Note: the PDK is modified. The flow below ran on ASAP7 with modified .lib files, in which the cells' delays, pin capacitances and power were randomly rescaled. The results are therefore not those of the original ASAP7. The other PDK files (.lef, .gds, wire RC) are unchanged.

===== config.mk =====
export PLATFORM = asap7
export DESIGN_NAME = tmds_channel_decoder_flat
export DESIGN_NICKNAME = d
export VERILOG_FILES = /design/src/rtl/tmds_channel_decoder_if.sv /design/src/rtl/tmds_channel_decoder.sv /design/src/flat_wrapper.sv
export SDC_FILE = /design/constraint.sdc
export NUM_CORES = 1
export LEC_CHECK = 0
export BC_NLDM_LIB_FILES = /design/modified/asap7sc7p5t_AO_RVT_FF_nldm_211120.lib /design/modified/asap7sc7p5t_INVBUF_RVT_FF_nldm_220122.lib /design/modified/asap7sc7p5t_OA_RVT_FF_nldm_211120.lib /design/modified/asap7sc7p5t_SIMPLE_RVT_FF_nldm_211120.lib /design/modified/asap7sc7p5t_SEQ_RVT_FF_nldm_220123.lib
export BUFFER_PORTS_ARGS = -buffer_cell BUFx2_ASAP7_75t_R
export CORE_MARGIN = 1.2
export CORE_UTILIZATION = 60
export CORNER = BC
export DETAILED_ROUTE_END_ITERATION = 16
export HOLD_SLACK_MARGIN = 10.0
export PLACE_DENSITY = 0.89
export SYNTH_ARGS = -nofsm -noshare
export SYNTH_HDL_FRONTEND = slang
export SYNTH_SLANG_ARGS = --single-unit

===== constraint.sdc =====
# times in ps, capacitances in fF
create_clock -name clk -period 510 [get_ports clk]
set_clock_uncertainty 5 [all_clocks]
set_input_delay 25.5 -clock clk [delete_from_list [all_inputs] [get_ports clk]]
set_output_delay 25.5 -clock clk [all_outputs]
set_load 1 [all_outputs]

===== src/rtl/tmds_channel_decoder_if.sv =====
// TMDS channel decoder bus: raw deserialized word in, decoded symbol and alignment status out.
interface tmds_channel_decoder_if;
   logic [9:0] tmds_raw;
   logic [7:0] vd;
   logic [1:0] cd;
   logic       vde;
   logic       locked;
   logic [3:0] offset;

   // Source side: drives raw words, observes decoder results
   modport master (output tmds_raw, input vd, cd, vde, locked, offset);

   // Decoder side
   modport slave (input tmds_raw, output vd, cd, vde, locked, offset);
endinterface


===== src/rtl/tmds_channel_decoder.sv =====
// Single-channel TMDS decoder: bit-slip word alignment on control tokens, then
// token / video decode in a two-register pipeline behind the raw-word register.
module tmds_channel_decoder #(
   parameter int unsigned TOKEN_RUN      = 8,
   parameter int unsigned SEARCH_TIMEOUT = 1024,
   parameter int unsigned LOCK_TIMEOUT   = 2048
) (
   input  logic                   clk,
   input  logic                   rst_n,
   tmds_channel_decoder_if.slave  tmds
);

   localparam int unsigned RUN_W   = $clog2(TOKEN_RUN + 1);
   localparam int unsigned TMR_MAX = (SEARCH_TIMEOUT > LOCK_TIMEOUT) ? SEARCH_TIMEOUT : LOCK_TIMEOUT;
   localparam int unsigned TMR_W   = $clog2(TMR_MAX + 1);

   localparam logic [0:0] ST_SEARCH = 1'b0;
   localparam logic [0:0] ST_LOCKED = 1'b1;

   localparam logic [3:0] OFFSET_MAX = 4'd9;

   logic [0:0]       state_q,    state_d;
   logic [3:0]       offset_q,   offset_d;
   logic [TMR_W-1:0] timer_q,    timer_d;
   logic [RUN_W-1:0] run_q,      run_d;
   logic [9:0]       raw_prev_q;
   logic [9:0]       word_q,     word_d;
   logic [7:0]       vd_q,       vd_d;
   logic [1:0]       cd_q,       cd_d;
   logic             vde_q,      vde_d;
   logic             locked_q,   locked_d;

   logic [18:0]      window_c;
   logic             tok_c;
   logic [1:0]       tok_cd_c;
   logic [7:0]       dat_c;
   logic [7:0]       vd_dec_c;
   logic [3:0]       offset_adv_c;

   // Bit-slip mux: pick the 10-bit word starting at the current offset
   always_comb begin
      window_c = {tmds.tmds_raw[8:0], raw_prev_q};
      word_d   = window_c[9:0];
      for (int k = 1; k < 10; k++) begin
         if (offset_q == 4'(k)) begin
            word_d = window_c[k +: 10];
         end
      end
   end

   // Control token classification of the aligned word
   always_comb begin
      tok_c    = 1'b1;
      tok_cd_c = 2'b00;
      case (word_q)
         10'b1101010100: tok_cd_c = 2'b00;
         10'b0010101011: tok_cd_c = 2'b01;
         10'b0101010100: tok_cd_c = 2'b10;
         10'b1010101011: tok_cd_c = 2'b11;
         default:        tok_c    = 1'b0;
      endcase
   end

   // Video data decode: undo optional inversion, then XOR/XNOR chain
   always_comb begin
      dat_c       = word_q[9] ? ~word_q[7:0] : word_q[7:0];
      vd_dec_c    = '0;
      vd_dec_c[0] = dat_c[0];
      for (int i = 1; i < 8; i++) begin
         vd_dec_c[i] = word_q[8] ? (dat_c[i] ^ dat_c[i-1]) : ~(dat_c[i] ^ dat_c[i-1]);
      end
   end

   // Alignment FSM next state and stage-2 output selection
   always_comb begin
      state_d      = state_q;
      offset_d     = offset_q;
      timer_d      = timer_q;
      run_d        = run_q;
      vd_d         = vd_q;
      cd_d         = cd_q;
      vde_d        = vde_q;
      offset_adv_c = (offset_q == OFFSET_MAX) ? 4'd0 : offset_q + 4'd1;

      case (state_q)
         ST_SEARCH: begin
            vd_d  = 8'd0;
            cd_d  = 2'b00;
            vde_d = 1'b0;
            // Lock takes priority over a coincident search timeout
            if (tok_c && (run_q == RUN_W'(TOKEN_RUN - 1))) begin
               state_d = ST_LOCKED;
               timer_d = '0;
               run_d   = '0;
            end else if (timer_q == TMR_W'(SEARCH_TIMEOUT - 1)) begin
               offset_d = offset_adv_c;
               timer_d  = '0;
               run_d    = '0;
            end else begin
               timer_d = timer_q + TMR_W'(1);
               run_d   = tok_c ? run_q + RUN_W'(1) : '0;
            end
         end

         ST_LOCKED: begin
            if (tok_c) begin
               vde_d   = 1'b0;
               cd_d    = tok_cd_c;
               vd_d    = 8'd0;
               timer_d = '0;
            end else begin
               vde_d = 1'b1;
               vd_d  = vd_dec_c;
               if (timer_q == TMR_W'(LOCK_TIMEOUT - 1)) begin
                  state_d  = ST_SEARCH;
                  offset_d = offset_adv_c;
                  timer_d  = '0;
                  run_d    = '0;
               end else begin
                  timer_d = timer_q + TMR_W'(1);
               end
            end
         end

         default: begin
            state_d = ST_SEARCH;
         end
      endcase

      locked_d = (state_d == ST_LOCKED);
   end

   // State, counters and pipeline registers
   always_ff @(posedge clk or negedge rst_n) begin
      if (!rst_n) begin
         state_q    <= ST_SEARCH;
         offset_q   <= 4'd0;
         timer_q    <= '0;
         run_q      <= '0;
         raw_prev_q <= 10'd0;
         word_q     <= 10'd0;
         vd_q       <= 8'd0;
         cd_q       <= 2'b00;
         vde_q      <= 1'b0;
         locked_q   <= 1'b0;
      end else begin
         state_q    <= state_d;
         offset_q   <= offset_d;
         timer_q    <= timer_d;
         run_q      <= run_d;
         raw_prev_q <= tmds.tmds_raw;
         word_q     <= word_d;
         vd_q       <= vd_d;
         cd_q       <= cd_d;
         vde_q      <= vde_d;
         locked_q   <= locked_d;
      end
   end

   assign tmds.vd     = vd_q;
   assign tmds.cd     = cd_q;
   assign tmds.vde    = vde_q;
   assign tmds.locked = locked_q;
   assign tmds.offset = offset_q;

endmodule


===== src/flat_wrapper.sv =====
// flat-port wrapper written by rule: the top's interface ports become plain ports
module tmds_channel_decoder_flat 
#(
   parameter int unsigned TOKEN_RUN      = 8,
   parameter int unsigned SEARCH_TIMEOUT = 1024,
   parameter int unsigned LOCK_TIMEOUT   = 2048
)
  (clk, rst_n, tmds_tmds_raw, tmds_vd, tmds_cd, tmds_vde, tmds_locked, tmds_offset);
  tmds_channel_decoder_if tmds_i ();
  input  logic clk;
  input  logic rst_n;
  input wire logic [$bits(tmds_i.tmds_raw)-1:0] tmds_tmds_raw;
  output wire logic [$bits(tmds_i.vd)-1:0] tmds_vd;
  output wire logic [$bits(tmds_i.cd)-1:0] tmds_cd;
  output wire logic [$bits(tmds_i.vde)-1:0] tmds_vde;
  output wire logic [$bits(tmds_i.locked)-1:0] tmds_locked;
  output wire logic [$bits(tmds_i.offset)-1:0] tmds_offset;
  assign tmds_i.tmds_raw = tmds_tmds_raw;
  assign tmds_vd = tmds_i.vd;
  assign tmds_cd = tmds_i.cd;
  assign tmds_vde = tmds_i.vde;
  assign tmds_locked = tmds_i.locked;
  assign tmds_offset = tmds_i.offset;
  tmds_channel_decoder #(.TOKEN_RUN(TOKEN_RUN), .SEARCH_TIMEOUT(SEARCH_TIMEOUT), .LOCK_TIMEOUT(LOCK_TIMEOUT)) u_core (.clk(clk), .rst_n(rst_n), .tmds(tmds_i));
endmodule

===== asap7_excerpts/config.mk =====
# From asap7/config.mk (excerpt)
# The design's config.mk overrides what is set with ?=.
export DONT_USE_CELLS          = *x1p*_ASAP7* *xp*_ASAP7*
export DONT_USE_CELLS          += SDF* ICG*
export IO_PLACER_H             ?= M4
export IO_PLACER_V             ?= M5
export MIN_ROUTING_LAYER       ?= M2
export MIN_CLK_ROUTING_LAYER   ?= M4
export MAX_ROUTING_LAYER       ?= M7

===== asap7_excerpts/tech.lef =====
# From asap7/lef/asap7_tech_1x_201209.lef (excerpt)
LAYER M1
  TYPE ROUTING ;
  DIRECTION VERTICAL ;
  PITCH 0.036 ;
  WIDTH 0.018 ;
END M1
LAYER M2
  TYPE ROUTING ;
  DIRECTION HORIZONTAL ;
  WIDTH 0.018 ;
  PITCH 0.045 0.036 ;
END M2
LAYER M3
  TYPE ROUTING ;
  DIRECTION VERTICAL ;
  PITCH 0.036 ;
  WIDTH 0.018 ;
END M3
LAYER M4
  TYPE ROUTING ;
  DIRECTION HORIZONTAL ;
  PITCH 0.048 ;
  WIDTH 0.024 ;
END M4
LAYER M5
  TYPE ROUTING ;
  DIRECTION VERTICAL ;
  PITCH 0.048 ;
  WIDTH 0.024 ;
END M5
LAYER M6
  TYPE ROUTING ;
  DIRECTION HORIZONTAL ;
  PITCH 0.064 ;
  WIDTH 0.032 ;
END M6
LAYER M7
  TYPE ROUTING ;
  DIRECTION VERTICAL ;
  PITCH 0.064 ;
  WIDTH 0.032 ;
  TYPE ROUTING ;
  DIRECTION VERTICAL ;
END M7
# From asap7/lef/asap7sc7p5t_28_R_1x_220121a.lef (excerpt)
SITE asap7sc7p5t
  CLASS CORE ;
  SIZE 0.054 BY 0.270 ;
END asap7sc7p5t

===== asap7_excerpts/setRC.tcl =====
# From asap7/setRC.tcl (excerpt)
# Resistance in kohm and capacitance in fF, per um of wire. Final timing uses extracted values instead.
set_layer_rc -layer M2 -resistance 4.62311E-02 -capacitance 1.84542E-01
set_layer_rc -layer M3 -resistance 3.63251E-02 -capacitance 1.53955E-01
set_layer_rc -layer M4 -resistance 2.03083E-02 -capacitance 1.89434E-01
set_layer_rc -layer M5 -resistance 1.93005E-02 -capacitance 1.71593E-01
set_layer_rc -layer M6 -resistance 1.18619E-02 -capacitance 1.76146E-01
set_layer_rc -layer M7 -resistance 1.25311E-02 -capacitance 1.47030E-01
set_wire_rc -signal -resistance 3.23151E-02 -capacitance 1.73323E-01
set_wire_rc -clock -resistance 5.13971E-02 -capacitance 1.44549E-01

===== asap7_excerpts/modified/cells.lib =====
/* modified .lib (not the original values) */
/* An excerpt, not the whole library; the values are the modified ones that the flow read. It holds,
   for a selection of cell families, the type with the most total area after synthesis of the first
   run. It also covers part of the worst setup path after synthesis of the first run. Delay tables
   are given for some arcs of that path, cut to the rows and columns near its slews and loads. Where
   several tables fit an arc's edges, the slowest sets its delay; tables that set no delay on this
   path are left out. The other tables are samples, cut to their first index points. Units and
   nominal conditions, the same in each file, are given once. Other cells, attributes and tables are
   omitted. */
/* /design/modified/asap7sc7p5t_AO_RVT_FF_nldm_211120.lib (modified) */
library (asap7sc7p5t_AO_RVT_FF_nldm_211120) {
  delay_model : table_lookup;
  capacitive_load_unit (1,ff);
  leakage_power_unit : "1pW";
  time_unit : "1ps";
  voltage_unit : "1V";
  nom_voltage : 0.77;
  lu_table_template (delay_template_7x7_x1) {
    variable_1 : input_net_transition;
    variable_2 : total_output_net_capacitance;
  }
  power_lut_template (power_template_7x7_x1) {
    variable_1 : input_transition_time;
    variable_2 : total_output_net_capacitance;
  }
  cell (AO21x1_ASAP7_75t_R) {
    area : 0.08748;
    leakage_power () {
      value : 91.8569;
    }
    pin (Y) {
      direction : output;
      function : "(A1 * A2) + (B)";
      max_capacitance : 46.08;
      internal_power () {
        related_pin : "B";
        when : "(!A1 * !A2)";
        rise_power (power_template_7x7_x1) {
          index_1 ("5, 10");
          index_2 ("0.72, 1.44, 2.88");
          values ( \
            "0.11958, 0.125206, 0.130085", \
            "0.113839, 0.118468, 0.123517" \
          );
        }
      }
    }
    pin (A1) {
      direction : input;
      capacitance : 0.576607;
    }
    pin (A2) {
      direction : input;
      capacitance : 0.589781;
    }
    pin (B) {
      direction : input;
      capacitance : 0.590051;
    }
  }
  cell (AOI221x1_ASAP7_75t_R) {
    area : 0.20412;
    pin (Y) {
      direction : output;
      function : "(!A1 * !B1 * !C) + (!A1 * !B2 * !C) + (!A2 * !B1 * !C) + (!A2 * !B2 * !C)";
      max_capacitance : 46.08;
      timing () {
        related_pin : "C";
        timing_sense : negative_unate;
        timing_type : combinational;
        when : "(A1 * !A2 * B1 * !B2)";
        cell_rise (delay_template_7x7_x1) {
          index_1 ("20, 40");
          index_2 ("2.88, 5.76, 11.52");
          values ( \
            "26.8583, 40.3543, 67.3083", \
            "33.7906, 47.7758, 74.798" \
          );
        }
      }
    }
    pin (A1) {
      direction : input;
      capacitance : 0.907367;
    }
    pin (A2) {
      direction : input;
      capacitance : 0.864629;
    }
    pin (B1) {
      direction : input;
      capacitance : 0.909594;
    }
    pin (B2) {
      direction : input;
      capacitance : 0.871594;
    }
    pin (C) {
      direction : input;
      capacitance : 0.886607;
    }
  }
}
/* /design/modified/asap7sc7p5t_INVBUF_RVT_FF_nldm_220122.lib (modified) */
library (asap7sc7p5t_INVBUF_RVT_FF_nldm_211120) {
  lu_table_template (delay_template_7x7_x1) {
    variable_1 : input_net_transition;
    variable_2 : total_output_net_capacitance;
  }
  cell (BUFx2_ASAP7_75t_R) {
    area : 0.0729;
    leakage_power () {
      value : 106.114;
    }
    pin (Y) {
      direction : output;
      function : "A";
      max_capacitance : 92.16;
    }
    pin (A) {
      direction : input;
      capacitance : 0.502027;
    }
  }
  cell (BUFx6f_ASAP7_75t_R) {
    area : 0.1458;
    pin (Y) {
      direction : output;
      function : "A";
      max_capacitance : 184.32;
      timing () {
        related_pin : "A";
        timing_sense : positive_unate;
        timing_type : combinational;
        cell_fall (delay_template_7x7_x1) {
          index_1 ("10, 20, 40, 80");
          index_2 ("2.88, 5.76, 11.52");
          values ( \
            "22.8543, 25.6228, 30.3439", \
            "28.1134, 30.9248, 35.5595", \
            "35.6615, 38.6289, 43.4785", \
            "46.2492, 49.4759, 54.6914" \
          );
        }
      }
    }
    pin (A) {
      direction : input;
      capacitance : 1.15985;
    }
  }
  cell (INVx1_ASAP7_75t_R) {
    area : 0.04374;
    leakage_power () {
      value : 25.1145;
    }
    pin (Y) {
      direction : output;
      function : "!A";
      max_capacitance : 46.08;
      timing () {
        related_pin : "A";
        timing_sense : negative_unate;
        timing_type : combinational;
        cell_rise (delay_template_7x7_x1) {
          index_1 ("5, 10, 20");
          index_2 ("0.72, 1.44, 2.88");
          values ( \
            "7.92801, 10.9425, 16.8454", \
            "10.1841, 13.5095, 19.3858", \
            "13.377, 17.7941, 24.7544" \
          );
        }
      }
    }
    pin (A) {
      direction : input;
      capacitance : 0.64953;
    }
  }
}
/* /design/modified/asap7sc7p5t_OA_RVT_FF_nldm_211120.lib (modified) */
library (asap7sc7p5t_OA_RVT_FF_nldm_211120) {
  lu_table_template (delay_template_7x7_x1) {
    variable_1 : input_net_transition;
    variable_2 : total_output_net_capacitance;
  }
  cell (OA21x2_ASAP7_75t_R) {
    area : 0.10206;
    pin (Y) {
      direction : output;
      function : "(A1 * B) + (A2 * B)";
      max_capacitance : 92.16;
      timing () {
        related_pin : "B";
        timing_sense : positive_unate;
        timing_type : combinational;
        when : "(A1 * !A2)";
        cell_rise (delay_template_7x7_x1) {
          index_1 ("20, 40");
          index_2 ("1.44, 2.88, 5.76");
          values ( \
            "24.8004, 28.1353, 33.8763", \
            "28.444, 31.8659, 37.6925" \
          );
        }
      }
    }
    pin (A1) {
      direction : input;
      capacitance : 0.69256;
    }
    pin (A2) {
      direction : input;
      capacitance : 0.726309;
    }
    pin (B) {
      direction : input;
      capacitance : 0.71268;
    }
  }
  cell (OAI21x1_ASAP7_75t_R) {
    area : 0.11664;
    leakage_power () {
      value : 71.4282;
    }
    pin (Y) {
      direction : output;
      function : "(!A1 * !A2) + (!B)";
      max_capacitance : 46.08;
    }
    pin (A1) {
      direction : input;
      capacitance : 1.38792;
    }
    pin (A2) {
      direction : input;
      capacitance : 1.20839;
    }
    pin (B) {
      direction : input;
      capacitance : 1.54436;
    }
  }
}
/* /design/modified/asap7sc7p5t_SIMPLE_RVT_FF_nldm_211120.lib (modified) */
library (asap7sc7p5t_SIMPLE_RVT_FF_nldm_250407) {
  lu_table_template (delay_template_7x7) {
    variable_1 : input_net_transition;
    variable_2 : total_output_net_capacitance;
  }
  power_lut_template (power_template_7x7) {
    variable_1 : input_transition_time;
    variable_2 : total_output_net_capacitance;
  }
  cell (AND2x2_ASAP7_75t_R) {
    area : 0.08748;
    cell_leakage_power : 71.2838;
    leakage_power () {
      value : 71.2838;
    }
    pin (Y) {
      direction : output;
      function : "(A * B)";
      max_capacitance : 92.16;
      timing () {
        related_pin : "A";
        timing_sense : positive_unate;
        timing_type : combinational;
        cell_rise (delay_template_7x7) {
          index_1 ("5, 10, 20");
          index_2 ("1.44, 2.88");
          values ( \
            "21.2567, 24.8965", \
            "22.6755, 26.3118", \
            "25.2077, 28.8633" \
          );
        }
      }
      internal_power () {
        related_pin : "B";
        rise_power (power_template_7x7) {
          index_1 ("5, 10");
          index_2 ("1.44, 2.88, 5.76");
          values ( \
            "0.612122, 0.632563, 0.652238", \
            "0.602867, 0.620734, 0.642399" \
          );
        }
      }
    }
    pin (A) {
      direction : input;
      capacitance : 0.627735;
    }
    pin (B) {
      direction : input;
      capacitance : 0.640482;
    }
  }
  cell (NAND2x1_ASAP7_75t_R) {
    area : 0.08748;
    cell_leakage_power : 59.8787;
    leakage_power () {
      value : 59.8787;
    }
    pin (Y) {
      direction : output;
      function : "(!A) + (!B)";
      max_capacitance : 46.08;
      timing () {
        related_pin : "A";
        timing_sense : negative_unate;
        timing_type : combinational;
        cell_rise (delay_template_7x7) {
          index_1 ("5, 10, 20");
          index_2 ("0.72, 1.44");
          values ( \
            "7.83249, 9.85477", \
            "9.48792, 11.5223", \
            "12.4172, 14.8378" \
          );
        }
      }
    }
    pin (A) {
      direction : input;
      capacitance : 1.20846;
    }
    pin (B) {
      direction : input;
      capacitance : 1.21022;
    }
  }
  cell (NOR2x1_ASAP7_75t_R) {
    area : 0.08748;
    cell_leakage_power : 62.8459;
    leakage_power () {
      value : 62.8459;
    }
    pin (Y) {
      direction : output;
      function : "(!A * !B)";
      max_capacitance : 46.08;
    }
    pin (A) {
      direction : input;
      capacitance : 1.06765;
    }
    pin (B) {
      direction : input;
      capacitance : 1.08211;
    }
  }
  cell (NOR2x2_ASAP7_75t_R) {
    area : 0.1458;
    pin (Y) {
      direction : output;
      function : "(!A * !B)";
      max_capacitance : 92.16;
      timing () {
        related_pin : "B";
        timing_sense : negative_unate;
        timing_type : combinational;
        cell_fall (delay_template_7x7) {
          index_1 ("5, 10, 20");
          index_2 ("1.44, 2.88, 5.76");
          values ( \
            "8.03934, 10.56, 15.3339", \
            "9.87367, 12.5858, 17.4152", \
            "12.2409, 15.8276, 21.5731" \
          );
        }
      }
    }
    pin (A) {
      direction : input;
      capacitance : 2.06614;
    }
    pin (B) {
      direction : input;
      capacitance : 2.18205;
    }
  }
  cell (OR2x2_ASAP7_75t_R) {
    area : 0.08748;
    cell_leakage_power : 116.411;
    leakage_power () {
      value : 116.411;
    }
    pin (Y) {
      direction : output;
      function : "(A) + (B)";
      max_capacitance : 92.16;
    }
    pin (A) {
      direction : input;
      capacitance : 0.752096;
    }
    pin (B) {
      direction : input;
      capacitance : 0.749375;
    }
  }
  cell (OR4x1_ASAP7_75t_R) {
    area : 0.10206;
    pin (Y) {
      direction : output;
      function : "(A) + (B) + (C) + (D)";
      max_capacitance : 46.08;
      timing () {
        related_pin : "A";
        timing_sense : positive_unate;
        timing_type : combinational;
        cell_fall (delay_template_7x7) {
          index_1 ("5, 10, 20");
          index_2 ("0.72, 1.44, 2.88");
          values ( \
            "35.1537, 39.811, 47.4401", \
            "36.8535, 41.5172, 49.1291", \
            "41.2352, 45.8761, 53.4803" \
          );
        }
      }
    }
    pin (A) {
      direction : input;
      capacitance : 0.860578;
    }
    pin (B) {
      direction : input;
      capacitance : 0.803875;
    }
    pin (C) {
      direction : input;
      capacitance : 0.802158;
    }
    pin (D) {
      direction : input;
      capacitance : 0.82588;
    }
  }
  cell (OR5x1_ASAP7_75t_R) {
    area : 0.11664;
    pin (Y) {
      direction : output;
      function : "(A) + (B) + (C) + (D) + (E)";
      max_capacitance : 46.08;
      timing () {
        related_pin : "C";
        timing_sense : positive_unate;
        timing_type : combinational;
        cell_fall (delay_template_7x7) {
          index_1 ("10, 20");
          index_2 ("1.44, 2.88, 5.76");
          values ( \
            "54.8495, 63.1952, 76.9576", \
            "57.7524, 66.0942, 79.8587" \
          );
        }
      }
    }
    pin (A) {
      direction : input;
      capacitance : 0.743215;
    }
    pin (B) {
      direction : input;
      capacitance : 0.684446;
    }
    pin (C) {
      direction : input;
      capacitance : 0.681821;
    }
    pin (D) {
      direction : input;
      capacitance : 0.682353;
    }
    pin (E) {
      direction : input;
      capacitance : 0.73576;
    }
  }
  cell (TIEHIx1_ASAP7_75t_R) {
    area : 0.04374;
    cell_leakage_power : 1.107;
    leakage_power () {
      value : 1.107;
    }
    pin (H) {
      direction : output;
      function : "1";
    }
  }
  cell (XNOR2x2_ASAP7_75t_R) {
    area : 0.16038;
    cell_leakage_power : 109.599;
    leakage_power () {
      value : 109.599;
    }
    pin (Y) {
      direction : output;
      function : "(A * B) + (!A * !B)";
      max_capacitance : 92.16;
      timing () {
        related_pin : "A";
        timing_sense : non_unate;
        timing_type : combinational;
        cell_rise (delay_template_7x7) {
          index_1 ("5, 10");
          index_2 ("1.44, 2.88, 5.76");
          values ( \
            "21.9794, 24.3829, 28.6979", \
            "23.2041, 25.6133, 29.924" \
          );
        }
      }
    }
    pin (A) {
      direction : input;
      capacitance : 1.00648;
    }
    pin (B) {
      direction : input;
      capacitance : 0.943336;
    }
  }
}
/* /design/modified/asap7sc7p5t_SEQ_RVT_FF_nldm_220123.lib (modified) */
library (asap7sc7p5t_SEQ_RVT_FF_nldm_220123) {
  lu_table_template (delay_template_7x7) {
    variable_1 : input_net_transition;
    variable_2 : total_output_net_capacitance;
  }
  power_lut_template (passive_power_template_7x1) {
    variable_1 : input_transition_time;
  }
  cell (DFFASRHQNx1_ASAP7_75t_R) {
    area : 0.37908;
    leakage_power () {
      value : 211.645;
    }
    pin (QN) {
      direction : output;
      function : "IQN";
      max_capacitance : 46.08;
      timing () {
        related_pin : "CLK";
        timing_sense : non_unate;
        timing_type : rising_edge;
        cell_fall (delay_template_7x7) {
          index_1 ("5, 10, 20");
          index_2 ("0.72, 1.44");
          values ( \
            "37.9833, 42.0583", \
            "39.5768, 43.657", \
            "42.4911, 46.5649" \
          );
        }
      }
    }
    pin (CLK) {
      direction : input;
      capacitance : 0.56353;
      internal_power () {
        when : "(!D * !RESETN * !SETN * !QN)";
        rise_power (passive_power_template_7x1) {
          index_1 ("5, 10, 20");
          values ( \
            "0.36126, 0.356033, 0.35097" \
          );
        }
      }
    }
    pin (D) {
      direction : input;
      capacitance : 0.69824;
    }
    pin (RESETN) {
      direction : input;
      capacitance : 0.899258;
    }
    pin (SETN) {
      direction : input;
      capacitance : 1.3042;
    }
    ff (IQN,IQNN) {
      clear : "!SETN";
      clocked_on : "CLK";
      next_state : "!D";
      preset : "!RESETN";
    }
  }
}

Results with the modified .lib:
### Word-level counts from Yosys, hierarchy flattened

Cells that the tools add are included.

* add/subtract/negate cells: 3
* equality and inequality tests: 21
* multiplexer cells: 46
* reduce and logical (&&, ||, !) cells: 4
* bitwise operators: 16

Operators with widths (number)
* 10-bit 2-to-1 mux: 9
* 12-bit 2-to-1 mux: 4
* 4-bit 2-to-1 mux: 10
* 12-bit case mux with 2 select lines: 1
* 10-bit equality test (second input constant): 2
* 4-bit by 3-bit equality test with 1-bit output (second input constant): 5
* 8-bit 2-to-1 mux: 2
* 4-bit case mux with 2 select lines: 2
* 8-bit case mux with 2 select lines: 1
* 12-bit by 1-bit adder with 12-bit output (second input constant): 1
* 12-bit by 10-bit equality test with 1-bit output (second input constant): 1
* 12-bit by 11-bit equality test with 1-bit output (second input constant): 1
* 1-bit 2-to-1 mux: 12
* 10-bit by 8-bit equality test with 1-bit output (second input constant): 1
* 10-bit by 9-bit equality test with 1-bit output (second input constant): 1
* 4-bit by 1-bit adder with 4-bit output (second input constant): 2
* 4-bit by 2-bit equality test with 1-bit output (second input constant): 2
* 4-bit equality test (second input constant): 2
* 2-bit != test (second input constant): 4
* 1-bit NOT: 8
* 8-bit NOT: 1
* 1-bit bitwise XOR: 7
* 2-bit case mux with 3 select lines: 1
* 4-bit by 1-bit equality test with 1-bit output (second input constant): 1
* other kinds (8): 9

* output and inout port bits: 16
* word-level logic and storage cells: 99
* flip-flop bits (word level): 52
* input port bits: 12

### Longest topological paths before layout

Gate-level depths: netlist of the first run.

* word-level depth: 10
* mapped depth: 8
* depth with buffers taken out: 7

### Least setup slack after synthesis of the first run

OpenSTA, ideal clock, no wires.

* path type: register to register
* from: register u_core.timer_q[0]
* to: register u_core.run_q[3]
* data arrival time: 338.1 ps
* setup time: 7.6 ps
* clock period less this slack: 350.6 ps
* required time: 497.4 ps
* path slack: 159.4 ps
* buffers on the path: 2
* cell stages (with the launch flop): 9
* cells stage by stage: DFFASRHQNx1 > BUFx6f > OR4x1 > BUFx6f > OR5x1 > AOI221x1 > OR2x2 > OA21x2 > NOR2x2

* cells in the longest elaborated chain, start to end: 4
* elaborated cells on any way between the ends: 7
* classes of those cells: eq/ne: 3; mux: 3; reduce/logical: 1

Ends and longest elaborated chain
* start, declared: line tmds_channel_decoder.sv:24 `logic [TMR_W-1:0] timer_q, timer_d;`
* start signal, assigned: line tmds_channel_decoder.sv:149 `timer_q <= timer_d;`
* 12-bit by 10-bit equality test with 1-bit output: line tmds_channel_decoder.sv:95 `end else if (timer_q == TMR_W'(SEARCH_TIMEOUT - 1)) begin`
* 4-bit 2-to-1 mux: line tmds_channel_decoder.sv:95
* 4-bit 2-to-1 mux: line tmds_channel_decoder.sv:91 `if (tok_c && (run_q == RUN_W'(TOKEN_RUN - 1))) begin`
* 4-bit case mux with 2 select lines: line tmds_channel_decoder.sv:85 `case (state_q)`
* end signal, assigned: line tmds_channel_decoder.sv:150 `run_q <= run_d;`
* end, declared: line tmds_channel_decoder.sv:25 `logic [RUN_W-1:0] run_q, run_d;`

Several ways; a longest one is shown, not always the timed one.
A chain may end at the register's enable or synchronous reset.

### Worst setup path in the final report of the first run

Same ends and word-level chain as after synthesis.

### The excerpt's cells in the synthesized netlist of the first run

Cells by type
* DFFASRHQNx1: number 52, area 19.712 um^2
* AO21x1: number 42, area 3.674 um^2
* AND2x2: number 28, area 2.449 um^2
* XNOR2x2: number 13, area 2.085 um^2
* BUFx2: number 25, area 1.822 um^2
* INVx1: number 37, area 1.618 um^2
* OAI21x1: number 13, area 1.516 um^2
* NAND2x1: number 17, area 1.487 um^2
* AOI221x1: number 7, area 1.429 um^2
* NOR2x1: number 16, area 1.400 um^2
* OA21x2: number 7, area 0.714 um^2
* OR2x2: number 6, area 0.525 um^2
* OR4x1: number 4, area 0.408 um^2
* OR5x1: number 3, area 0.350 um^2
* BUFx6f: number 2, area 0.292 um^2
* NOR2x2: number 1, area 0.146 um^2
* TIEHIx1: number 1, area 0.044 um^2
* other types (17): number 90, area 11.256 um^2
* all cells: number 364, area 50.928 um^2

### Cell delays on the worst setup path before layout of the first run

OpenSTA, ideal clock, no wires.

* path type: register to register
* clock arrival at the launching flip-flop: 0.0 ps

Arcs
* DFFASRHQNx1: pins CLK to QN, edges rise to fall, input slew 0.0 ps, fanout 1, load capacitance 1.16 fF, cell delay 38.9 ps
* BUFx6f: pins A to Y, edges fall to fall, input slew 17.9 ps, fanout 5, load capacitance 4.63 fF, cell delay 28.7 ps
* OR4x1: pins A to Y, edges fall to fall, input slew 13.0 ps, fanout 1, load capacitance 1.16 fF, cell delay 41.0 ps
* BUFx6f: pins A to Y, edges fall to fall, input slew 20.3 ps, fanout 9, load capacitance 7.55 fF, cell delay 32.5 ps
* OR5x1: pins C to Y, edges fall to fall, input slew 17.4 ps, fanout 2, load capacitance 1.48 fF, cell delay 57.2 ps
* AOI221x1: pins C to Y, edges fall to rise, input slew 25.6 ps, fanout 8, load capacitance 6.89 fF, cell delay 47.7 ps
* OR2x2: pins B to Y, edges rise to rise, input slew 83.2 ps, fanout 4, load capacitance 4.27 fF, cell delay 51.2 ps
* OA21x2: pins B to Y, edges rise to rise, input slew 28.6 ps, fanout 2, load capacitance 3.34 fF, cell delay 30.7 ps
* NOR2x2: pins B to Y, edges rise to fall, input slew 19.0 ps, fanout 1, load capacitance 0.69 fF, cell delay 10.2 ps

* data arrival time: 338.1 ps
* required time: 497.4 ps
* path slack: 159.4 ps

Results with the modified .lib:
==> summary by stage, run 1 <==
Status
The run finished with clean final reports.

Worst setup path
The endpoint type of the worst setup path is a register. The top cell family by delay on the critical path is simple AND/OR/NAND/NOR gates. The number of buffers and inverters on the critical path is 0.

The critical path required time is 584 ps. The slowest cell on the critical path is OR4x1. Walking the worst path, the cells encountered are OR4x1 -> OR5x1 -> AOI221x1 -> OR2x2 -> OA21x2 -> NOR2x2. The internal reg-to-reg setup slack is 127 ps.

The startpoint type of the worst setup path is a register. The worst register-to-register path ends at u_core.run_q[3]$_DFFE_PN0P_. Of all nets on the critical path, the largest fanout is 9. The startpoint of the worst register-to-register path is u_core.timer_q[0]$_DFF_PN0_. The critical path's largest stage delay is 85 ps. The arrival time of the worst setup path is 457 ps. The type of the worst setup path is reg -> reg. The worst register-to-register path has a depth of 6.

Timing
The headroom to the max-slew limit is 0.413. The part of the cycle the worst path needs is 0.751. Adding up every negative setup slack in the final design gives 0 ps. The count of pins over their slew limit is 0. The setup violation total in the final timing report is 0.

Subtracting the final worst setup slack from the clock period gives 383 ps. The hold violation count in the final report is 0. Setup repair after global routing left no endpoint under its margin.

The maximum achievable frequency is 2.61 GHz. At the pin with the least slew margin, the transition time is 188 ps.

Power
Dividing total power by cell area gives a power density of 3950 nW/µm². The static leakage is 0.0297 µW. The maximum resistive drop on vdd is 1.41 mV. After layout, the design draws a total of 232 µW.

Place
The final weighted congestion in routability-driven placement is 0.577. The number of port buffers is 27. After legalization and detailed placement, the total HPWL measured 689 µm. The placed instances occupy a cell area of 55.3 µm².

Clock tree
The tree is rooted in a BUFx2. The maximum buffer depth of the clock tree is 2. For the worst-skew pair, the clock arrives at the later sink with an insertion delay of 80 ps.

The total setup buffers inserted after CTS is 0. The TritonCTS sink count is 52. The H-tree depth is 2.

TritonCTS built the clock tree. The total clock buffers created by CTS is 5. The clock-pin slew on the worst setup and hold paths is 64 ps.

Yosys
Yosys attributes the largest share of cell area to DFFASRHQNx1 39%, AO21x1 7.2%, AND2x2 4.8%. Of the post-synthesis cell area, the dominant cell type holds 0.387. The synthesized design spends more area on one cell type than any other, namely DFFASRHQNx1.

The post-synthesis sequential element count is 52. The share of the Yosys chip area taken by registers is 0.387. Each instance of the synthesized netlist takes up on average 0.140 µm². Summing every instance area after synthesis gives 50.9 µm². The synthesized instance count is 364.

The synthesized netlist contains 34 unique library cells. The total of warnings raised by yosys is 1.

Route
The total number of vias is 3813. The routed wire length is 989 µm. The count of nets left with antenna violations once routing finished came out at 0. The number of detailed-routing iterations run before antenna repair is 6. The number of DRC markers after the initial detailed-route iteration is 133. The remaining routing DRC violations is 0. The routed wire length per instance is 1.87 µm. In the routed layout, each cell is associated on average with a via count of 7.21.

Run
The number of maximum-capacitance violations is 0.

Global routing
Entering global routing, the biggest net connects 34 pins. The sum of overflow across all layers after global routing is 0. The first global-routing pass estimated 1.65 mm of wire. The number of global-route vias before repair is 3500.

The total global routing track utilization is 0.0907.

Die
The site row count is 33. The width of the chip is 11.6 µm. The die is 11.6 µm tall.

Pin placement for this block handled 28 I/O pins. The die covers 135 µm². The initial core utilization is 0.626.

The core region is 81.3 µm².

Finish
The net count of the finished layout is 474. Relative to the synthesized area, the layout overhead comes to 15.5%. The commonest non-fill, non-tap cell in the layout is BUFx2.

The total of fill cells in the finished design is 410. In the layout the commonest cells are 68 x BUFx2, 52 x DFFASRHQNx1, 52 x TIEHIx1, 42 x AO21x1, 37 x INVx1. The area taken by flip-flops and latches is 19.7 µm². The ratio of cells with drive above 1 in the final layout is 0.335. The count of antenna diodes in the layout is 0. The summed area of non-filler cells in the final layout is 58.8 µm². The multi-input gate area in the final layout is 27.4 µm².

Worst hold path
The endpoint of the worst hold path is u_core.raw_prev_q[6]$_DFF_PN0_. The cell depth of the worst hold path is 4. The worst hold path begins at tmds_tmds_raw[6]. The min-delay analysis places its worst path in the category in -> reg.
cell usage after synthesis:
cell / count
AO31x2: 1
OAI22x1: 5
OR3x2: 1
AO221x1: 16
NOR2x2: 1
AO21x1: 42
BUFx6f: 2
AND4x1: 7
OAI21x1: 13
XNOR2x2: 13
NOR2x1: 16
OA22x2: 1
OR2x2: 6
BUFx2: 25
DFFASRHQNx1: 52
AO22x1: 3
OR3x1: 4
XOR2x2: 4
INVx1: 37
AOI22x1: 2
AOI221x1: 7
TIEHIx1: 1
OA211x2: 8
AOI21x1: 4
NAND2x1: 17
NOR3x1: 1
AND3x1: 21
AND2x2: 28
OA21x2: 7
AO222x2: 9
OR4x2: 1
OR5x1: 3
AND5x1: 2
OR4x1: 4
cells by family (layout without fill, tap and decap cells):
kind of cell | after synthesis | after routing | synth area share
AO/OA/AOI/OAI | 118 | 118 | 0.283
flip-flops | 52 | 52 | 0.387
buffers and inverters | 64 | 112 | 0.0733
AND/OR/NAND/NOR | 112 | 112 | 0.202
XOR/XNOR | 17 | 17 | 0.0535
other | 1 | 52 | 0.000859
how the worst max path moves through the flow:
| stage | from | endpoint | slack (ps) | cells after the start |
|---|---|---|---|---|
| 4_1_cts | u_core.timer_q[0]$_DFF_PN0_ | u_core.run_q[3]$_DFFE_PN0P_ | 128 | 6 |
| 3_3_place_gp | u_core.timer_q[0]$_DFF_PN0_ | u_core.run_q[3]$_DFFE_PN0P_ | 140 | 6 |
| 5_1_grt | u_core.timer_q[0]$_DFF_PN0_ | u_core.run_q[2]$_DFFE_PN0P_ | 117 | 6 |
| 6_report | u_core.timer_q[0]$_DFF_PN0_ | u_core.run_q[3]$_DFFE_PN0P_ | 127 | 6 |
| 3_5_place_dp | u_core.timer_q[0]$_DFF_PN0_ | u_core.run_q[3]$_DFFE_PN0P_ | 136 | 6 |
| 2_1_floorplan | u_core.timer_q[0]$_DFF_PN0_ | u_core.run_q[3]$_DFFE_PN0P_ | 159 | 8 |
state kept, by name, summed over array words and instances (netlist names):
name	cells
u_core.tmds.vd	8
u_core.raw_prev_q	10
u_core.state_q	1
u_core.timer_q	12
u_core.word_q	10
u_core.tmds.offset	4
u_core.tmds.vde	1
u_core.run_q	4
u_core.tmds.cd	2
per-layer routing:
metal  GRT usage  wire length, µm  vias to the layer above
M7             0                0                        -
M6             0                0                        0
M5        0.0197               21                        0
M4        0.0203              122                       27
M3         0.189              517                      275
M2         0.212              327                     2064
M1             -                -                     1447
through the flow:
stage / hold WS [ps] / util / std cells / setup slack (ps)
finish: 19.9 / 0.723 / 529 / 127
global route: 19.0 / 0.723 / 529 / 117
CTS: 17.9 / 0.723 / 529 / 128
detailed placement: 29.8 / 0.680 / 485 / 136
global placement: 29.3 / 0.680 / 485 / 140
floorplan: 2.92 / - / 415 / 159
power by group:
| group | internal, µW | switching (µW) |
|---|---|---|
| clock | 20.0 | 54.8 |
| combinational | 19.9 | 20.0 |
| sequential | 113 | 4.94 |
| total | 153 | 79.8 |
what timing repair did:
item | 4_1_cts | 5_1_grt
hold buffers | 36 | 0
setup endpoints to repair | 0 | 0
resized for setup | 0 | 0
endpoints found under the hold margin | 54 | 0
tightest hold or removal path, cell delays in order:
cell	delay (ps)
BUFx2	18
BUFx2	22
BUFx2	26
BUFx2	31
cell type report:
type,count,share of cell area
Sequential cell,52,0.335
Tap cell,66,0.0327
Clock buffer,6,0.00868
Clock inverter,2,0.00669
Tie cell,52,0.0387
Inverter,37,0.0275
Multi-Input combinational cell,247,0.467
Timing Repair Buffer,67,0.0840
Note: power is estimated with default switching activity, not from simulation.
==> run 2, diff against run 1 <==
ABC_AREA = 1   (was default)
clock period = 393 ps   (was 510 ps; I/O delays follow)
Results with the modified .lib:
==> run 2 against run 1 <==
Via count is 6.8% higher. Cell area is 15% higher. Critical path depth is 2 higher. Worst hold slack worse by 6.1 ps. Non-clock buffer count is 6 higher. Die area is 13% higher. Fmax is 4.4% higher. Area after synthesis is 17% higher. Wire length is 4.6% higher. Critical path type unchanged.
==> summary by stage, run 2 <==
Timing
Setup repair after global routing left no endpoint under its margin. Setup violations remaining at the end of the flow were counted as 0. Dividing the final minimum period by the clock period gives 0.934. For the pin with the worst max-slew slack, the measured transition is 221 ps. The count of pins over their slew limit is 0. The hold violation count in the final report is 0. The time the worst path needs with I/O delays and setup is 367 ps. Summed over all failing endpoints, the final setup total negative slack is 0 ps. The maximum achievable frequency is 2.73 GHz. The headroom to the max-slew limit is 0.310. The post-route worst hold slack is 13.8 ps.

Die
The width of the chip is 12.3 µm. Pin placement for this block handled 28 I/O pins. The site row count is 36. After floorplanning, the core was sized to cover 96.1 µm². The initial utilization of the core area, before any placement, comes to 0.618.

The die covers 152 µm². The height of the chip is 12.3 µm.

Clock tree
Clock-pin slew was measured on the worst setup and hold paths at 74 ps. The number of gates resized after cts is 0. The H-tree depth is 2. The TritonCTS sink count is 52. The total setup buffers inserted after CTS is 0. Buffers inserted to repair hold after CTS numbered 40.

The later-pin clock latency in the skew report is 83 ps. The clock root buffer is BUFx2. TritonCTS built the clock tree.

The total clock buffers created by CTS is 5. The maximum buffer depth of the clock tree is 2.

Route
After detailed routing, the number of remaining DRC violations is 0. The post-route antenna net violation count is 0. In the routed layout, each cell is associated on average with a via count of 6.52.

The routed wire length is 1.03 mm. Dividing the detail-routed wire length by the instance count gives 1.65 µm. The number of detailed-routing iterations run before antenna repair is 4.

The total number of vias is 4073. The first routing iteration left 52 violations.

Power
IR analysis of the VDD net gives a maximum drop of 1.99 mV. The final total power is 310 µW. For this design the static power due to leakage is 0.0348 µW. The power per cell area is 4580 nW/µm².

Yosys
The proportion of netlist area held by the largest area contributor is 0.332. Of the total synthesized cell area, the portion taken by AND, OR, NAND and NOR gates is 0.256. The post-synthesis sequential element count is 52. Counting instances in the post-synthesis netlist gives the leading cell types as 68 x INVx1, 52 x DFFASRHQNx1, 47 x NOR2x1. The sequential cell area fraction in the yosys report is 0.332. In the synthesized netlist the dominant register cell turns out to be DFFASRHQNx1. For this run, the number of Yosys warnings is 1. The leading area contributor after synthesis is DFFASRHQNx1. The cell with the most instances after synthesis is INVx1.

Of all flip-flops after synthesis, the portion carrying an async set or reset was 1.00. The post-synthesis area per instance is 0.131 µm². Of the total synthesized cell area, the portion taken by XOR and XNOR cells is 0.0567. The compound-gate portion of the synthesized area is 0.254. The share of synthesized cell area in full adder, half adder and majority cells is 0.

The synthesized netlist occupies a cell area of 59.4 µm². By area, the combinational part of the netlist is dominated by simple AND/OR/NAND/NOR gates. Sorting the synthesized cells by area gives the leading types as DFFASRHQNx1 33%, AOI21x1 9.0%, NOR2x1 6.9%. The count of different cell masters after synthesis is 29.

The synthesized instance count is 454.

Finish
The total of fill cells in the finished design is 485. The final net count is 564. The register with the most flip-flops in the layout has 12 of them.

More flip-flops sit in one register than any other, and that register is u_core.timer_q. Compared with the post-synthesis result, the final layout area differs by 14.1%. Leaving out fill and tap cells, the most frequent cell in the layout is BUFx2. Of the cells placed in the final design, the portion with a size suffix greater than 1 is 0.260. The repair_antennas step left the layout with diodes totalling 0. Leaving out fill and tap cells, the most frequent cells in the layout are 72 x BUFx2, 68 x INVx1, 52 x DFFASRHQNx1, 52 x TIEHIx1, 47 x NOR2x1. The largest registers in the layout are u_core.timer_q x12, u_core.raw_prev_q x10, u_core.word_q x10.

Global routing
In the global route stage, M3 resource usage came out at 0.199. The total global routing track utilization is 0.0864. Entering global routing, the biggest net connects 53 pins. The M4 demand-to-capacity share in global routing is 0.0169. Global routing finished with a remaining overflow of 0. The first global-routing pass estimated 1.75 mm of wire. The global routing stage identified its most utilized layer as M3. For this run, global-route usage on M2 was measured as 0.183. The number of global-route vias before repair is 3900.

Place
The final weighted congestion in routability-driven placement is 0.544. The half-perimeter wire length of the detailed placement result is 767 µm. The number of port buffers is 27.

Worst setup path
The critical path startpoint is u_core.tmds.offset[0]$_DFFE_PN0P_. The type of the worst setup path is reg -> reg. The startpoint of the worst register-to-register path is u_core.tmds.offset[0]$_DFFE_PN0P_. STA puts the critical path data arrival time at 429 ps.

The endpoint type of the worst setup path is a register. The largest fanout on the critical path is 11. The critical path required time is 455 ps. The startpoint type of the worst setup path is a register.

Run
The tool flagged a number of max-cap violations equal to 0.

Status
The flow ran to the end, and the final reports show no timing, DRC or antenna violations.

Worst hold path
The kind of path behind the tightest hold check is in -> async.
[run 2: metal layers]
layer	vias up	wire, µm
M1	1593	-
M2	2236	356
M3	226	574
M4	18	89
M5	0	14
M6	0	0
M7	-	0
[run 2: kinds of logic after synthesis]
kind of cell	Yosys count
other cells	1
flops	52
buf+inv	106
simple gates	141
xor+xnor	21
compound gates	133
[run 2: where the power goes]
| part | internal (µW) | switching [µW] |
|---|---|---|
| registers | 147 | 7.67 |
| clock network | 23.2 | 80.2 |
| logic | 22.7 | 29.5 |
| total | 193 | 117 |
[run 2: stage by stage]
step	util	setup slack, ps	cells	instance area (µm²)
after floorplan	-	90.4	505	61.6
after detailed placement	0.663	67.1	577	63.6
final	0.705	26.1	625	67.7
after global placement	0.663	72.8	577	63.6
after global routing	0.705	16.2	625	67.7
after CTS	0.705	32.5	625	67.7
[run 2: path summary, 6_finish.rpt]
| kind | end | slack (ps) | depth (start not counted) |
|---|---|---|---|
| hold / removal | u_core.run_q[2]$_DFFE_PN0P_ | 14 | 3 |
| min in group clk | u_core.raw_prev_q[2]$_DFF_PN0_ | 14 | 4 |
| setup reg to reg | u_core.word_q[9]$_DFF_PN0_ | 26 | 8 |
| hold reg to reg | u_core.tmds.cd[0]$_DFFE_PN0P_ | 37 | 1 |
| max in group asynchronous | u_core.raw_prev_q[9]$_DFF_PN0_ | 318 | 3 |
| setup / recovery | u_core.word_q[9]$_DFF_PN0_ | 26 | 8 |
[run 2: critical path, cell delays in order (launching register included)]
cell and delay, ps:
DFFASRHQNx1 66, BUFx3 51, NAND2x1 19, NOR2x1 43, INVx1 76, OA21x2 37, OAI21x1 13, AOI21x1 12
BUFx2 27
[run 2: layout make-up]
type / instances / area, µm² / area share
multi-input cells: 295 / 33.7 / 0.498
flip-flops and latches: 52 / 19.7 / 0.291
repair buffers: 73 / 5.41 / 0.0799
inverters: 73 / 3.37 / 0.0498
tie cells: 52 / 2.27 / 0.0336
well taps: 72 / 2.10 / 0.0310
clock inverters: 3 / 0.773 / 0.0114
clock buffers: 5 / 0.365 / 0.00538
==> run 3, diff against run 2 <==
BUFFER_PORTS_ARGS = -buffer_cell BUFx3_ASAP7_75t_R   (was -buffer_cell BUFx2_ASAP7_75t_R)
clock period = 430 ps   (was 393 ps; I/O delays follow)
Results with the modified .lib:
==> run 3 against run 2 <==
Highest routed layer unchanged. Worst setup slack gained 35 ps. Critical endpoint is now u_core.word_q[7]$_DFF_PN0_. Worst hold slack lost 1.3 ps. Wire length shrank 0.29%. Register-to-register slack gained 35 ps. Fmax shrank 0.60%.
==> summary by stage, run 3 (synthesis results as in run 2) <==
Timing
For the pin with the worst max-slew slack, the measured transition is 161 ps. The time the worst path needs with I/O delays and setup is 369 ps. The maximum achievable frequency is 2.71 GHz.

The hold violation count in the final report is 0. The part of the cycle the worst path needs is 0.858. The count of pins over their slew limit is 0. For the final routed database, the setup TNS stands at 0 ps.

The headroom to the max-slew limit is 0.498. The setup violation total in the final timing report is 0. Setup repair after global routing left no endpoint under its margin.

Status
The flow ran to the end, and the final reports show no timing, DRC or antenna violations.

Worst setup path
Traced cell by cell, the critical path runs through NOR2x1 -> AND2x2 -> INVx1 -> OA21x2 -> OAI21x1 -> AOI21x1. The slowest cell on the critical path is DFFASRHQNx1. The critical path's largest stage delay is 96 ps. The endpoint type of the worst setup path is a register. The type of the worst setup path is reg -> reg. In this run the worst path has a maximum fanout of 14. Among cell families on the critical path, the largest total delay comes from simple AND/OR/NAND/NOR gates.

For flop-to-flop paths, the worst setup slack is 61 ps. Data on the critical path arrives at its endpoint at 429 ps. The critical path required time is 490 ps.

The number of buffers and inverters on the critical path is 1. The startpoint type of the worst setup path is a register.

Clock tree
The clock root buffer is BUFx2. Clock tree synthesis found a total of 52 sinks. The maximum buffer depth of the clock tree is 2. For the worst-skew pair, the clock arrives at the later sink with an insertion delay of 81 ps. The total clock buffers created by CTS is 5.

The clock tree from TritonCTS is done. Clock-pin slew was measured on the worst setup and hold paths at 69 ps. The H-tree depth is 2.

Global routing
Across every metal layer, demand over resource in global routing totals 0.0854. The maximum number of pins on one net before global-route repair is 53. The number of global-route vias before repair is 3801. For this run the aggregate overflow at the end of global routing stands at 0. The wire length of the first global-routing pass is 1.73 mm.

Route
The post-route antenna net violation count is 0. The number of DRC markers after the initial detailed-route iteration is 71. The total number of vias is 4017. Dividing the detail-routed wire length by the instance count gives 1.65 µm. The first detailed-routing pass ran for 4 iterations. The routed wire length is 1.03 mm. For this run, design rule violations remaining after detail routing come to 0.

Dividing the detail-routed via count by the number of cells gives 6.45.

Die
The die is 12.3 µm wide. The floorplan die area is 152 µm². The site row count is 36. 28 I/O pins were placed. The height of the chip is 12.3 µm.

The placeable core region is 96.1 µm². The initial core utilization is 0.618.

Finish
The total of fill cells in the finished design is 492. The area growth from synthesis to layout is 13.8%. The share of the core filled with cells is 0.703.

The final net count is 562. The register with the most flip-flops in the layout has 12 of them. The commonest non-fill, non-tap cell in the layout is INVx1. In the layout the commonest cells are 68 x INVx1, 52 x DFFASRHQNx1, 52 x TIEHIx1, 47 x NOR2x1, 46 x AOI21x1. The largest registers in the layout are u_core.timer_q x12, u_core.raw_prev_q x10, u_core.word_q x10. 0 antenna diodes ended up in the layout.

The register ranked first by flip-flop count is u_core.timer_q. Of the cells placed in the final design, the portion with a size suffix greater than 1 is 0.258.

Place
Detailed placement finished with a half-perimeter wire length of 763 µm. The number of port buffers is 27. The final weighted congestion in routability-driven placement is 0.567.

Power
The static leakage is 0.0356 µW. The power per cell area is 4130 nW/µm². The design draws 279 µW. The maximum resistive drop on vdd is 1.66 mV.

Run
The number of maximum-capacitance violations is 0.

Worst hold path
The worst hold path belongs to the class in -> async.
## run 3: metal layers
metal | vias to the layer above | global-route usage | routed length (µm)
M1 | 1589 | - | -
M2 | 2200 | 0.195 | 383
M3 | 215 | 0.184 | 543
M4 | 13 | 0.0142 | 83
M5 | 0 | 0.0201 | 20
M6 | 0 | 0 | 0
M7 | - | 0 | 0
## run 3: path summary, 6_finish.rpt
kind	start	to	cells after the start
setup / recovery	u_core.tmds.offset[0]$_DFFE_PN0P_	u_core.word_q[7]$_DFF_PN0_	6
max in group asynchronous	rst_n	u_core.raw_prev_q[0]$_DFF_PN0_	4
hold reg to reg	u_core.run_q[3]$_DFFE_PN0P_	u_core.run_q[3]$_DFFE_PN0P_	1
hold / removal	rst_n	u_core.timer_q[3]$_DFF_PN0_	4
setup reg to reg	u_core.tmds.offset[0]$_DFFE_PN0P_	u_core.word_q[7]$_DFF_PN0_	6
min in group clk	tmds_tmds_raw[1]	u_core.raw_prev_q[1]$_DFF_PN0_	4
## run 3: through the flow
| step | std cells | hold slack [ps] | setup WS, ps | cell area (µm²) |
|---|---|---|---|---|
| after CTS | 623 | 11.1 | 65.5 | 67.5 |
| after floorplan | 505 | -1.08 | 127 | 61.6 |
| final | 623 | 12.5 | 60.9 | 67.5 |
| after global routing | 623 | 10.3 | 48.4 | 67.5 |
| after global placement | 575 | 23.7 | 89.1 | 63.9 |
| after detailed placement | 575 | 23.7 | 77.5 | 63.9 |
## run 3: what timing repair did
action | in CTS | in global routing
setup buffers | 0 | 0
hold endpoints to repair | 71 | 0
hold buffers | 40 | 0
setup endpoints to repair | 0 | 0
## run 3: report_power, final
| group | internal (µW) | switching, µW |
|---|---|---|
| registers | 134 | 7.24 |
| clock network | 21.5 | 68.1 |
| logic | 21.5 | 26.9 |
| total | 177 | 102 |
## run 3: final cells by class
class | instances | area (µm²) | area share
clock buffers | 6 | 0.452 | 0.00669
clock inverters | 2 | 0.219 | 0.00324
inverters | 73 | 3.37 | 0.0499
multi-input cells | 295 | 33.7 | 0.499
flip-flops and latches | 52 | 19.7 | 0.292
well taps | 72 | 2.10 | 0.0311
tie cells | 52 | 2.27 | 0.0337
repair buffers | 71 | 5.73 | 0.0848
## run 3: tightest hold or removal path, cell delays in order
cell and delay [ps]:
BUFx2 17, BUFx2 21, BUFx3 20, BUFx8 53
